File: config.mk
export PLATFORM = asap7
export DESIGN_NAME = rf_write_scheduler_flat
export DESIGN_NICKNAME = d
export VERILOG_FILES = /design/src/rtl/rf_write_scheduler_if.sv /design/src/rtl/rf_write_scheduler.sv /design/src/flat_wrapper.sv
export SDC_FILE = /design/constraint.sdc
export NUM_CORES = 1
export LEC_CHECK = 0
export ABC_AREA = 1
export BUFFER_PORTS_ARGS = -buffer_cell BUFx2_ASAP7_75t_R
export CAP_MARGIN = 40
export CORE_MARGIN = 2
export CORE_UTILIZATION = 59
export CORNER = BC
export DETAILED_ROUTE_END_ITERATION = 10
export PLACE_DENSITY_LB_ADDON = 0.1
export SETUP_SLACK_MARGIN = 30.0
export SYNTH_ARGS = -nofsm -noshare
export SYNTH_HDL_FRONTEND = slang
export SYNTH_SLANG_ARGS = --single-unit
File: constraint.sdc
# times in ps, capacitances in fF
create_clock -name clk -period 380 [get_ports clk]
set_input_delay 76 -clock clk [delete_from_list [all_inputs] [get_ports clk]]
set_output_delay 76 -clock clk [all_outputs]
set_load 1 [all_outputs]
File: src/rtl/rf_write_scheduler_if.sv
// Writeback/issue bus between the execute/memory stages, decode, and the
// register-file write scheduler.
interface rf_write_scheduler_if #(
    parameter int XLEN = 32,
    parameter int NREG = 32,
    parameter int AW   = 5
);
    logic            alu_valid;
    logic [AW-1:0]   alu_rd;
    logic [XLEN-1:0] alu_wd;
    logic            alu_ready;
    logic            mem_valid;
    logic [AW-1:0]   mem_rd;
    logic [XLEN-1:0] mem_wd;
    logic            mem_ready;
    logic            issue_valid;
    logic [AW-1:0]   issue_rs1;
    logic [AW-1:0]   issue_rs2;
    logic [AW-1:0]   issue_rd;
    logic            issue_has_rd;
    logic            issue_is_load;
    logic            issue_stall;
    logic            rf_we;
    logic [AW-1:0]   rf_rd;
    logic [XLEN-1:0] rf_wd;
    logic [NREG-1:0] pending;
    logic            err_orphan;

    modport master (
        output alu_valid, alu_rd, alu_wd,
        output mem_valid, mem_rd, mem_wd,
        output issue_valid, issue_rs1, issue_rs2, issue_rd, issue_has_rd, issue_is_load,
        input  alu_ready, mem_ready, issue_stall,
        input  rf_we, rf_rd, rf_wd, pending, err_orphan
    );

    modport slave (
        input  alu_valid, alu_rd, alu_wd,
        input  mem_valid, mem_rd, mem_wd,
        input  issue_valid, issue_rs1, issue_rs2, issue_rd, issue_has_rd, issue_is_load,
        output alu_ready, mem_ready, issue_stall,
        output rf_we, rf_rd, rf_wd, pending, err_orphan
    );
endinterface

File: src/rtl/rf_write_scheduler.sv
// Arbitrates the single register-file write port between ALU and load unit,
// and keeps a pending-load scoreboard that stalls decode on RAW/WAW hazards.
module rf_write_scheduler #(
    parameter int XLEN = 32,
    parameter int NREG = 32,
    parameter int AW   = 5
) (
    input logic               clk,
    input logic               rst_n,
    rf_write_scheduler_if.slave bus
);
    logic            last_grant_q, last_grant_d;   // 1 = load unit
    logic            rf_we_q, rf_we_d;
    logic [AW-1:0]   rf_rd_q, rf_rd_d;
    logic [XLEN-1:0] rf_wd_q, rf_wd_d;
    logic            rf_src_q, rf_src_d;           // 1 = write came from load unit
    logic [NREG-1:0] pending_q, pending_d;
    logic            err_orphan_q, err_orphan_d;

    logic conflict;
    logic alu_gnt;
    logic mem_gnt;
    logic stall;

    assign conflict = bus.alu_valid & bus.mem_valid;
    assign alu_gnt  = bus.alu_valid & (~bus.mem_valid | last_grant_q);
    assign mem_gnt  = bus.mem_valid & (~bus.alu_valid | ~last_grant_q);

    assign stall = bus.issue_valid &
                   (pending_q[bus.issue_rs1] | pending_q[bus.issue_rs2] |
                    (bus.issue_has_rd & pending_q[bus.issue_rd]));

    always_comb begin
        last_grant_d = last_grant_q;
        rf_we_d      = 1'b0;
        rf_rd_d      = rf_rd_q;
        rf_wd_d      = rf_wd_q;
        rf_src_d     = rf_src_q;
        pending_d    = pending_q;
        err_orphan_d = err_orphan_q;

        if (conflict) begin
            last_grant_d = mem_gnt;
        end

        if (alu_gnt) begin
            rf_we_d  = (bus.alu_rd != '0);
            rf_rd_d  = bus.alu_rd;
            rf_wd_d  = bus.alu_wd;
            rf_src_d = 1'b0;
        end else if (mem_gnt) begin
            rf_we_d  = (bus.mem_rd != '0);
            rf_rd_d  = bus.mem_rd;
            rf_wd_d  = bus.mem_wd;
            rf_src_d = 1'b1;
        end

        if (mem_gnt && (bus.mem_rd != '0) && !pending_q[bus.mem_rd]) begin
            err_orphan_d = 1'b1;
        end

        // Clear first so a same-cycle set on the same register wins.
        if (rf_we_q && rf_src_q) begin
            pending_d[rf_rd_q] = 1'b0;
        end
        if (bus.issue_valid && !stall && bus.issue_is_load && bus.issue_has_rd &&
            (bus.issue_rd != '0)) begin
            pending_d[bus.issue_rd] = 1'b1;
        end
        pending_d[0] = 1'b0;
    end

    always_ff @(posedge clk or negedge rst_n) begin
        if (!rst_n) begin
            last_grant_q <= 1'b1;
            rf_we_q      <= 1'b0;
            rf_rd_q      <= '0;
            rf_wd_q      <= '0;
            rf_src_q     <= 1'b0;
            pending_q    <= '0;
            err_orphan_q <= 1'b0;
        end else begin
            last_grant_q <= last_grant_d;
            rf_we_q      <= rf_we_d;
            rf_rd_q      <= rf_rd_d;
            rf_wd_q      <= rf_wd_d;
            rf_src_q     <= rf_src_d;
            pending_q    <= pending_d;
            err_orphan_q <= err_orphan_d;
        end
    end

    assign bus.alu_ready   = alu_gnt;
    assign bus.mem_ready   = mem_gnt;
    assign bus.issue_stall = stall;
    assign bus.rf_we       = rf_we_q;
    assign bus.rf_rd       = rf_rd_q;
    assign bus.rf_wd       = rf_wd_q;
    assign bus.pending     = pending_q;
    assign bus.err_orphan  = err_orphan_q;
endmodule

File: src/flat_wrapper.sv
// flat-port wrapper written by rule: the top's interface ports become plain ports
module rf_write_scheduler_flat 
#(
    parameter int XLEN = 32,
    parameter int NREG = 32,
    parameter int AW   = 5
)
  (clk, rst_n, bus_alu_valid, bus_alu_rd, bus_alu_wd, bus_mem_valid, bus_mem_rd, bus_mem_wd, bus_issue_valid, bus_issue_rs1, bus_issue_rs2, bus_issue_rd, bus_issue_has_rd, bus_issue_is_load, bus_alu_ready, bus_mem_ready, bus_issue_stall, bus_rf_we, bus_rf_rd, bus_rf_wd, bus_pending, bus_err_orphan);
  rf_write_scheduler_if #(.XLEN(XLEN), .NREG(NREG), .AW(AW)) bus_i ();
  input logic clk;
  input logic rst_n;
  input wire logic [$bits(bus_i.alu_valid)-1:0] bus_alu_valid;
  input wire logic [$bits(bus_i.alu_rd)-1:0] bus_alu_rd;
  input wire logic [$bits(bus_i.alu_wd)-1:0] bus_alu_wd;
  input wire logic [$bits(bus_i.mem_valid)-1:0] bus_mem_valid;
  input wire logic [$bits(bus_i.mem_rd)-1:0] bus_mem_rd;
  input wire logic [$bits(bus_i.mem_wd)-1:0] bus_mem_wd;
  input wire logic [$bits(bus_i.issue_valid)-1:0] bus_issue_valid;
  input wire logic [$bits(bus_i.issue_rs1)-1:0] bus_issue_rs1;
  input wire logic [$bits(bus_i.issue_rs2)-1:0] bus_issue_rs2;
  input wire logic [$bits(bus_i.issue_rd)-1:0] bus_issue_rd;
  input wire logic [$bits(bus_i.issue_has_rd)-1:0] bus_issue_has_rd;
  input wire logic [$bits(bus_i.issue_is_load)-1:0] bus_issue_is_load;
  output wire logic [$bits(bus_i.alu_ready)-1:0] bus_alu_ready;
  output wire logic [$bits(bus_i.mem_ready)-1:0] bus_mem_ready;
  output wire logic [$bits(bus_i.issue_stall)-1:0] bus_issue_stall;
  output wire logic [$bits(bus_i.rf_we)-1:0] bus_rf_we;
  output wire logic [$bits(bus_i.rf_rd)-1:0] bus_rf_rd;
  output wire logic [$bits(bus_i.rf_wd)-1:0] bus_rf_wd;
  output wire logic [$bits(bus_i.pending)-1:0] bus_pending;
  output wire logic [$bits(bus_i.err_orphan)-1:0] bus_err_orphan;
  assign bus_i.alu_valid = bus_alu_valid;
  assign bus_i.alu_rd = bus_alu_rd;
  assign bus_i.alu_wd = bus_alu_wd;
  assign bus_i.mem_valid = bus_mem_valid;
  assign bus_i.mem_rd = bus_mem_rd;
  assign bus_i.mem_wd = bus_mem_wd;
  assign bus_i.issue_valid = bus_issue_valid;
  assign bus_i.issue_rs1 = bus_issue_rs1;
  assign bus_i.issue_rs2 = bus_issue_rs2;
  assign bus_i.issue_rd = bus_issue_rd;
  assign bus_i.issue_has_rd = bus_issue_has_rd;
  assign bus_i.issue_is_load = bus_issue_is_load;
  assign bus_alu_ready = bus_i.alu_ready;
  assign bus_mem_ready = bus_i.mem_ready;
  assign bus_issue_stall = bus_i.issue_stall;
  assign bus_rf_we = bus_i.rf_we;
  assign bus_rf_rd = bus_i.rf_rd;
  assign bus_rf_wd = bus_i.rf_wd;
  assign bus_pending = bus_i.pending;
  assign bus_err_orphan = bus_i.err_orphan;
  rf_write_scheduler #(.XLEN(XLEN), .NREG(NREG), .AW(AW)) u_core (.clk(clk), .rst_n(rst_n), .bus(bus_i));
endmodule
==> results.sh, run 1 <==
export IMPL_run_status="finished, final reports clean"
export IMPL_period_share_pct=85.80
export IMPL_synthSimpleGateAreaFrac_pct=16.68
export IMPL_initial_core_util_pct=60.39
export IMPL_track_usage_pct=11.46
export IMPL_cts_sinks=72
export IMPL_startpoint_type="primary input"
export IMPL_tns_ps=0
export IMPL_seq_area_frac_synth_pct=33.07
export IMPL_min_period_ps=326.1
export IMPL_wirelength_mm=2.418
export IMPL_place_inst=968
export IMPL_dp_hpwl_mm=1.891
export IMPL_die_w_um=15.83
export IMPL_r2r_start="u_core.bus.pending[12]"
export IMPL_required_ps=304
export IMPL_insertion_delay_ps=48
export IMPL_worstSetupEndpointType="output port"
export IMPL_ys_types=31
export IMPL_netlist_top_cells_count="141 x AO21x1, 96 x NAND2x1, 91 x INVx1"
export IMPL_die_area_um2=250.5
export IMPL_grt_max_degree=56
export IMPL_async_flop_share_pct=100.0
export IMPL_power_density_nw_per_um2=14340
export IMPL_grt_util_m4_pct=5.379
export IMPL_p_leak_nw=45.90
export IMPL_maxCapViolCount=0
export IMPL_grt_pass1_vias=6791
export IMPL_clockRootBuffer="BUFx4"
export IMPL_stdcell_area_um2=98.75
export IMPL_clk_path_buf_depth=2
export IMPL_total_power_mw=1.416
export IMPL_synth_xor_area_share_pct=0
export IMPL_synth_main_ff_cell="DFFASRHQNx1"
export IMPL_routed_via_density=7.530
export IMPL_setup_viol_count_final=0
export IMPL_synthToLayoutAreaGrowth_pct=19.64
export IMPL_worstSetupPathType="primary input to output port"
export IMPL_synthAdderAreaFrac_pct=0
export IMPL_crit_slowest_cell="BUFx2"
export IMPL_drive_above_1_share_pct=27.36
export IMPL_m3_length_mm=1.138
export IMPL_drc=0
export IMPL_clock_skew_final_ps=2.757
export IMPL_place_area_um2=96.49
export IMPL_htreeDepth=3
export IMPL_die_y_um=15.83
export IMPL_m2_usage_pct=23.20
export IMPL_avgSynthCellArea_um2=0.1214
export IMPL_drt_first_pass_iters=4
export IMPL_gp_congestion=0.6112
export IMPL_arrival_ps=250
export IMPL_crit_buf_inv=3
export IMPL_row_count=43
export IMPL_tightest_slew_ps=172.6
export IMPL_antenna_cells=0
export IMPL_synth_top_area_share_pct=33.07
export IMPL_path_max_fanout=17
export IMPL_maxSlewHeadroom_pct=46.07
export IMPL_busiest_layer="M2"
export IMPL_yosys_warnings=1
export IMPL_path_delay_family="buffers and inverters"
export IMPL_cts_resized_gates=0
export IMPL_peakVddDrop_mv=4.911
export IMPL_cts_setup_buffers=0
export IMPL_fin_nets=990
export IMPL_port_buffers=168
export IMPL_ys_ff_latch=72
export IMPL_r2r_slack_ps=120
export IMPL_synth_most_common_cell="AO21x1"
export IMPL_regToRegEndpoint="u_core.bus.pending[26]"
export IMPL_drtIter0Drc=303
export IMPL_path_cells="BUFx2 > INVx8 > NAND2x1 > AOI21x1 > OAI21x1 > NAND2x1 > NOR2x1 > AOI21x1 > NOR2x2 > AOI21x1 > BUFx2"
export IMPL_hold_class="primary input to asynchronous set/reset pin"
export IMPL_worst_slack_ps=53.95
export IMPL_m4WireLength_um=401
export IMPL_final_instance_count_excl_fill=985
export IMPL_num_vias=7417
export IMPL_overflow=0
export IMPL_fmax_mhz=3067
export IMPL_grt_pass1_wl_mm=3.653
export IMPL_r2r_cells=11
export IMPL_clkTransAtPathRegs_ps=17
export IMPL_synth_comb_area_leader="compound AO/OA/AOI/OAI gates"
export IMPL_m3_usage_pct=22.69
export IMPL_tritoncts="built"
export IMPL_synth_compound_area_share_pct=38.83
export IMPL_core_um2=136.7
export IMPL_slew_viol_final=0
export IMPL_syn_inst=680
export IMPL_finalHoldViolations=0
export IMPL_drt_m2_wl_um=727
export IMPL_synth_top_cell_by_area="DFFASRHQNx1"
export IMPL_crit_top_cell="AOI21x1"
export IMPL_pin_count=170
export IMPL_synthTopCellsByArea="DFFASRHQNx1 33%, AO21x1 15%, NAND2x1 10%"
export IMPL_ctsHoldBuffers=0
export IMPL_cts_buffers=9
export IMPL_ant_nets=0
export IMPL_max_stage_delay_ps=42
export IMPL_wl_per_cell_um=2.455
export IMPL_post_place_ws_ps=55.26
export IMPL_synth_area_um2=82.54
export IMPL_rsz0062_at_grt="no"
layout make-up:
class | count | area (um^2)
clock buffers | 13 | 1.691
clock inverters | 3 | 0.2479
fillers | 764 | 37.92
inverters | 101 | 4.768
multi-input cells | 461 | 45.81
flip-flops and latches | 72 | 27.29
well taps | 86 | 2.508
tie cells | 73 | 3.193
repair buffers | 176 | 13.24
kinds of logic after synthesis:
logic type / count (synthesis)
flops: 72
compound gates: 311
simple gates: 150
other cells: 2
buf+inv: 145
how the worst max path moves through the flow:
stage                                  to       startpoint  cells after the start  slack, ps
after floorplan           bus_issue_stall  bus_issue_rd[0]                     11        106
after global placement    bus_issue_stall  bus_issue_rd[0]                     11         57
after detailed placement  bus_issue_stall  bus_issue_rd[0]                     11         55
after CTS                 bus_issue_stall  bus_issue_rd[0]                     11         55
after global routing      bus_issue_stall  bus_issue_rd[0]                     11         47
final                     bus_issue_stall  bus_issue_rd[0]                     11         54
where the power goes:
group	internal [mW]	switching, mW	total [mW]
combinational	0.301	0.419	0.720
sequential	0.385	0.0876	0.473
clock	0.117	0.106	0.224
cell usage in the layout, fill, tap and decap left out, types with 2 or more instances in the layout:
| cell | n |
|---|---|
| AND2x2 | 4 |
| AND3x1 | 16 |
| AND3x2 | 6 |
| AO21x1 | 141 |
| AO221x1 | 3 |
| AO32x1 | 36 |
| AOI21x1 | 43 |
| BUFx12 | 3 |
| BUFx2 | 169 |
| BUFx3 | 6 |
| BUFx4 | 9 |
| DFFASRHQNx1 | 72 |
| INVx1 | 91 |
| INVx2 | 6 |
| INVx3 | 4 |
| INVx8 | 2 |
| NAND2x1 | 96 |
| NAND2x2 | 3 |
| NOR2x1 | 20 |
| NOR2x2 | 2 |
| OA21x2 | 26 |
| OAI21x1 | 59 |
| TIEHIx1 | 72 |
registers in the layout, summed over array words and instances, names as in the netlist:
name,flops
u_core.bus.rf_wd,32
u_core.bus.pending,31
u_core.bus.rf_rd,5
u_core.bus.err_orphan,1
u_core.bus.rf_we,1
u_core.last_grant_q,1
u_core.rf_src_q,1
routing by layer:
metal | share of wire (%) | vias to the layer above
M1 | - | 2672
M4 | 17 | 105
M3 | 47 | 725
M2 | 30 | 3915
M6 | 0 | 0
M5 | 6.2 | 0
M7 | 0 | -
stage by stage:
stage	hold WS [ps]	util (%)
floorplan	35.78	-
global placement	37.10	70.60
detailed placement	37.87	70.60
CTS	37.93	72.02
global route	32.69	72.25
finish	32.84	72.25
No activity file was read; power rests on OpenSTA's default activity.
==> run 2, diff against run 1 <==
ABC_AREA = not set   (was 1)
CAP_MARGIN = not set   (was 40)
==> results.sh, run 2 <==
export IMPL_crit_top_cell="NOR2x1"
export IMPL_p_leak_nw=49.42
export IMPL_grt_pass1_vias=6833
export IMPL_run_status="finished, final reports clean"
export IMPL_grt_max_degree=53
export IMPL_max_stage_delay_ps=30
export IMPL_seq_area_frac_synth_pct=33.26
export IMPL_worstSetupPathType="primary input to output port"
export IMPL_tightest_slew_ps=113.6
export IMPL_gp_congestion=0.5825
export IMPL_drtIter0Drc=184
export IMPL_routed_via_density=7.562
export IMPL_startpoint_type="primary input"
export IMPL_hold_class="primary input to flop"
export IMPL_finalHoldViolations=0
export IMPL_yosys_warnings=1
export IMPL_core_um2=136.0
export IMPL_netlist_top_cells_count="99 x AO21x1, 91 x INVx1, 72 x DFFASRHQNx1"
export IMPL_insertion_delay_ps=48
export IMPL_ctsHoldBuffers=0
export IMPL_crit_slowest_cell="AO222x2"
export IMPL_sw_frac_of_total_pct=39.81
export IMPL_largest_reg_flops=32
export IMPL_power_density_nw_per_um2=9812
export IMPL_clk_path_buf_depth=2
export IMPL_arrival_ps=266
export IMPL_synthTopCellsByArea="DFFASRHQNx1 33%, AO21x1 11%, NOR2x1 6.9%"
export IMPL_pwr_share_seq_pct=37.2
export IMPL_p_clk_share_pct=20.6
export IMPL_place_area_um2=95.95
export IMPL_peakVddDrop_mv=3.460
export IMPL_path_cells="BUFx3 > NOR2x1 > AO21x1 > AO222x2 > OR4x1 > NAND3x1 > OA211x2 > NOR2x1 > BUFx2"
export IMPL_avgSynthCellArea_um2=0.1193
export IMPL_required_ps=304
export IMPL_rsz0062_at_grt="no"
export IMPL_stdcell_area_um2=97.64
export IMPL_drive_above_1_share_pct=33.71
export IMPL_clock_skew_final_ps=3.805
export IMPL_drc=0
export IMPL_synth_top_cell_by_area="DFFASRHQNx1"
export IMPL_clockRootBuffer="BUFx4"
export IMPL_antenna_cells=0
export IMPL_path_max_fanout=29
export IMPL_min_period_ps=342.0
export IMPL_ys_ff_latch=72
export IMPL_fin_nets=987
export IMPL_internal_power_mw=0.5766
export IMPL_synth_most_common_cell="AO21x1"
export IMPL_htreeDepth=3
export IMPL_syn_inst=688
export IMPL_wl_per_cell_um=2.363
export IMPL_cts_sinks=72
export IMPL_slew_viol_final=0
export IMPL_dp_hpwl_mm=1.817
export IMPL_clkTransAtPathRegs_ps=18
export IMPL_wirelength_mm=2.320
export IMPL_worstSetupEndpointType="output port"
export IMPL_die_y_um=15.79
export IMPL_synth_area_um2=82.07
export IMPL_switchingPower_mw=0.3814
export IMPL_cts_buffers=9
export IMPL_row_count=43
export IMPL_num_vias=7426
export IMPL_synthToLayoutAreaGrowth_pct=18.97
export IMPL_overflow=0
export IMPL_tns_ps=0
export IMPL_combPwrFrac_pct=42.3
export IMPL_maxCapViolCount=0
export IMPL_tritoncts="built"
export IMPL_cts_setup_buffers=0
export IMPL_ys_types=34
export IMPL_period_share_pct=90.01
export IMPL_port_buffers=168
export IMPL_drt_first_pass_iters=4
export IMPL_maxSlewHeadroom_pct=64.50
export IMPL_final_common_cell="BUFx2"
export IMPL_fmax_mhz=2924
export IMPL_ant_nets=0
export IMPL_grt_pass1_wl_mm=3.548
export IMPL_synth_main_ff_cell="DFFASRHQNx1"
export IMPL_setup_viol_count_final=0
export IMPL_track_usage_pct=11.13
export IMPL_async_flop_share_pct=100.0
export IMPL_die_area_um2=249.5
export IMPL_layout_common_cells="167 x BUFx2, 99 x AO21x1, 91 x INVx1, 72 x DFFASRHQNx1, 72 x TIEHIx1"
export IMPL_pin_count=170
export IMPL_initial_core_util_pct=60.33
export IMPL_synth_top_area_share_pct=33.26
export IMPL_die_w_um=15.79
-- run 2: cell count changes in the layout (fill, tap and decap cells not counted), sizes merged, moves of 13 or more --
cell   change
NOR2      +43
NAND2     -56
OA211     +42
AND2      +17
OA21      -20
AND3      +20
AO21      -13
OAI21     -58
OR3       +18
-- run 2: stage by stage --
| step | total power, mW | instances | util (%) | hold slack [ps] | setup WS, ps |
|---|---|---|---|---|---|
| finish | 0.9581 | 982 | 71.77 | 38.51 | 37.97 |
| global route | 0.9919 | 982 | 71.77 | 35.88 | 32.89 |
| CTS | 0.9587 | 982 | 71.76 | 37.48 | 36.13 |
| detailed placement | 0.7665 | 966 | 70.53 | 46.69 | 26.96 |
| global placement | 0.7613 | 966 | 70.53 | 46.25 | 29.15 |
| floorplan | 0.6528 | 759 | - | 46.93 | 62.67 |
-- run 2: worst paths after layout --
path                       slack [ps]  cells after the start                    from                endpoint
max                                38                      9        bus_issue_rs1[1]         bus_issue_stall
min                                39                      2           bus_alu_wd[4]     u_core.bus.rf_wd[4]
max reg2reg                       106                      8  u_core.bus.pending[25]  u_core.bus.pending[12]
min reg2reg                        47                      2   u_core.bus.err_orphan   u_core.bus.err_orphan
max in group asynchronous         268                      2                   rst_n  u_core.bus.pending[23]
min in group asynchronous          39                      1                   rst_n    u_core.bus.rf_wd[28]
-- run 2: what timing repair did --
item,in CTS,in global routing
setup endpoints to repair,1,1
gates resized for setup,1,1
endpoints found under the hold margin,0,0
-- run 2: layout make-up --
cell class,instances,area (um^2)
timing repair buffer,179,13.30
sequential,72,27.29
tie,73,3.193
tap,86,2.508
multi-input combinational,463,45.59
clock buffer,12,1.341
clock inverter,4,0.3208
fill,792,38.40
inverter,93,4.097
-- run 2: per-layer routing --
metal | up-vias | track usage (%) | wire length, um
M4 | 119 | 6.887 | 393
M3 | 659 | 22.05 | 1111
M5 | 0 | 4.149 | 143
M6 | 0 | 0 | 0
M1 | 2739 | - | -
M2 | 3909 | 21.68 | 672
M7 | - | 0 | 0
-- run 2: logic make-up after synthesis --
group / synth area share [%]
and+or+nand+nor: 21.99
DFF: 33.26
AOI/OAI and AO/OA: 33.36
buffers and inverters: 11.09
other: 0.1066
xor gates and xnor gates: 0.1954
-- run 2: critical path, delay by kind of cell --
family,cells,cell delay [ps]
AOI/OAI and AO/OA,3,72
buffers and inverters,2,44
and+or+nand+nor,4,67
-- run 2: power by group through the flow --
stage	sequential [mW]	clock, mW	combinational (mW)
final	0.356	0.197	0.405
after detailed placement	0.362	0	0.405
after global placement	0.361	0	0.400
after CTS	0.356	0.197	0.406
after floorplan	0.339	0	0.314
after global routing	0.360	0.206	0.426
==> run 3, diff against run 2 <==
ABC_AREA = 1   (was not set)
==> results.sh, run 3 (synthesis results as in run 1) <==
export IMPL_run_status="finished, final reports clean"
export IMPL_setup_viol_count_final=0
export IMPL_grt_pass1_wl_mm=3.653
export IMPL_cts_buffers=9
export IMPL_die_y_um=15.83
export IMPL_routed_via_density=7.466
export IMPL_m4WireLength_um=398
export IMPL_worstSetupPathType="primary input to output port"
export IMPL_grt_max_degree=56
export IMPL_clk_path_buf_depth=2
export IMPL_drt_first_pass_iters=6
export IMPL_period_share_pct=85.86
export IMPL_die_area_um2=250.5
export IMPL_crit_top_cell="AOI21x1"
export IMPL_min_period_ps=326.3
export IMPL_port_buffers=168
export IMPL_cts_setup_buffers=0
export IMPL_ant_nets=0
export IMPL_seqCellArea_um2=27.29
export IMPL_tns_ps=0
export IMPL_clkTransAtPathRegs_ps=17
export IMPL_combPwrFrac_pct=50.8
export IMPL_path_max_fanout=17
export IMPL_drive_above_1_share_pct=27.28
export IMPL_top_layer_used="M5"
export IMPL_fillers=768
export IMPL_internal_power_mw=0.8031
export IMPL_pin_count=170
export IMPL_track_usage_pct=11.46
export IMPL_clockRootBuffer="BUFx4"
export IMPL_required_ps=304
export IMPL_slew_viol_final=0
export IMPL_peakVddDrop_mv=4.893
export IMPL_row_count=43
export IMPL_grt_pass1_vias=6791
export IMPL_largest_reg_flops=32
export IMPL_wirelength_mm=2.406
export IMPL_path_cells="BUFx2 > INVx8 > NAND2x1 > AOI21x1 > OAI21x1 > NAND2x1 > NOR2x1 > AOI21x1 > NOR2x2 > AOI21x1 > BUFx2"
export IMPL_cts_resized_gates=0
export IMPL_finalHoldViolations=0
export IMPL_multi_input_area_um2=45.81
export IMPL_maxCapViolCount=0
export IMPL_r2r_start="u_core.bus.pending[12]"
export IMPL_startpoint_type="primary input"
export IMPL_num_vias=7347
export IMPL_gp_congestion=0.6112
export IMPL_layout_common_cells="169 x BUFx2, 141 x AO21x1, 96 x NAND2x1, 91 x INVx1"
export IMPL_max_stage_delay_ps=42
export IMPL_tightest_slew_ps=220.7
export IMPL_tritoncts="built"
export IMPL_sw_frac_of_total_pct=43.23
export IMPL_hp_start="u_core.bus.err_orphan"
export IMPL_ctsHoldBuffers=0
export IMPL_synthToLayoutAreaGrowth_pct=19.26
export IMPL_switchingPower_mw=0.6117
export IMPL_fmax_mhz=3065
export IMPL_overflow=0
export IMPL_insertion_delay_ps=48
export IMPL_clock_skew_final_ps=2.961
export IMPL_crit_slowest_cell="BUFx2"
export IMPL_pwr_share_seq_pct=33.4
export IMPL_fin_nets=989
export IMPL_wl_per_cell_um=2.445
export IMPL_drc=0
export IMPL_p_clk_share_pct=15.8
export IMPL_m3_length_mm=1.136
export IMPL_antenna_cells=0
export IMPL_dp_hpwl_mm=1.891
export IMPL_core_um2=136.7
export IMPL_place_area_um2=96.49
export IMPL_cts_sinks=72
export IMPL_maxSlewHeadroom_pct=31.02
export IMPL_initial_core_util_pct=60.39
export IMPL_hold_class="flop to flop"
export IMPL_stdcell_area_um2=98.43
export IMPL_rsz0062_at_grt="no"
export IMPL_die_w_um=15.83
export IMPL_drt_m2_wl_um=722
export IMPL_final_common_cell="BUFx2"
export IMPL_power_density_nw_per_um2=14370
export IMPL_p_leak_nw=45.57
export IMPL_worstSetupEndpointType="output port"
export IMPL_drtIter0Drc=277
export IMPL_critPathLaunch="bus_issue_rd[0]"
export IMPL_arrival_ps=250
export IMPL_htreeDepth=3
run 3: cell types whose count changed in the layout (fill, tap and decap cells not counted), moves of 6 or more:
cell / change
OAI21x1: +58
NAND2x1: +53
NOR2x1: -45
AO21x1: +42
OA211x2: -42
AO21x2: -29
AND3x1: -26
OA21x2: +20
OR3x1: -18
AND2x2: -17
AOI21x1: +12
AND3x2: +6
AND4x1: -6
BUFx3: -6
run 3: final timing paths:
path	endpoint	slack, ps	cells past startpoint
setup / recovery	bus_issue_stall	54	11
hold / removal	u_core.bus.err_orphan	38	1
setup reg to reg	u_core.bus.pending[26]	119	11
hold reg to reg	u_core.bus.err_orphan	38	1
max in group asynchronous	u_core.bus.pending[26]	215	2
min in group asynchronous	u_core.bus.pending[31]	50	1
run 3: final cells by class:
cell class | count | share of cell area [%]
Multi-Input combinational cell | 461 | 46.54
Sequential cell | 72 | 27.73
Inverter | 101 | 4.844
Timing Repair Buffer | 175 | 13.12
Tie cell | 73 | 3.244
Clock buffer | 13 | 1.718
Tap cell | 86 | 2.548
Clock inverter | 3 | 0.2518
run 3: per-stage QoR:
| step | worst slack (ps) | hold WS [ps] | util, % | cells | total power [mW] |
|---|---|---|---|---|---|
| 5_1_grt | 46.71 | 39.48 | 72.02 | 984 | 1.457 |
| 4_1_cts | 54.92 | 37.93 | 72.02 | 984 | 1.413 |
| 2_1_floorplan | 106.0 | 35.78 | - | 751 | 0.9770 |
| 3_5_place_dp | 55.26 | 37.87 | 70.60 | 968 | 1.194 |
| 6_report | 53.73 | 37.86 | 72.02 | 984 | 1.415 |
| 3_3_place_gp | 57.11 | 37.10 | 70.60 | 968 | 1.182 |
run 3: metal layers:
| metal | GRT usage [%] | up-vias |
|---|---|---|
| M2 | 23.20 | 3842 |
| M7 | 0 | - |
| M5 | 4.969 | 0 |
| M6 | 0 | 0 |
| M4 | 5.379 | 111 |
| M1 | - | 2670 |
| M3 | 22.69 | 724 |
run 3: power groups by stage:
stage          sequential (mW)  combinational (mW)  clock, mW
2_1_floorplan            0.457               0.520          0
3_3_place_gp             0.477               0.706          0
3_5_place_dp             0.478               0.716          0
4_1_cts                  0.470               0.718      0.224
5_1_grt                  0.475               0.750      0.232
6_report                 0.473               0.718      0.224
run 3: critical path, delay by kind of cell:
kind	cells	cell delay [ps]
buffers and inverters	3	79
and+or+nand+nor	4	47
AOI/OAI and AO/OA	4	42
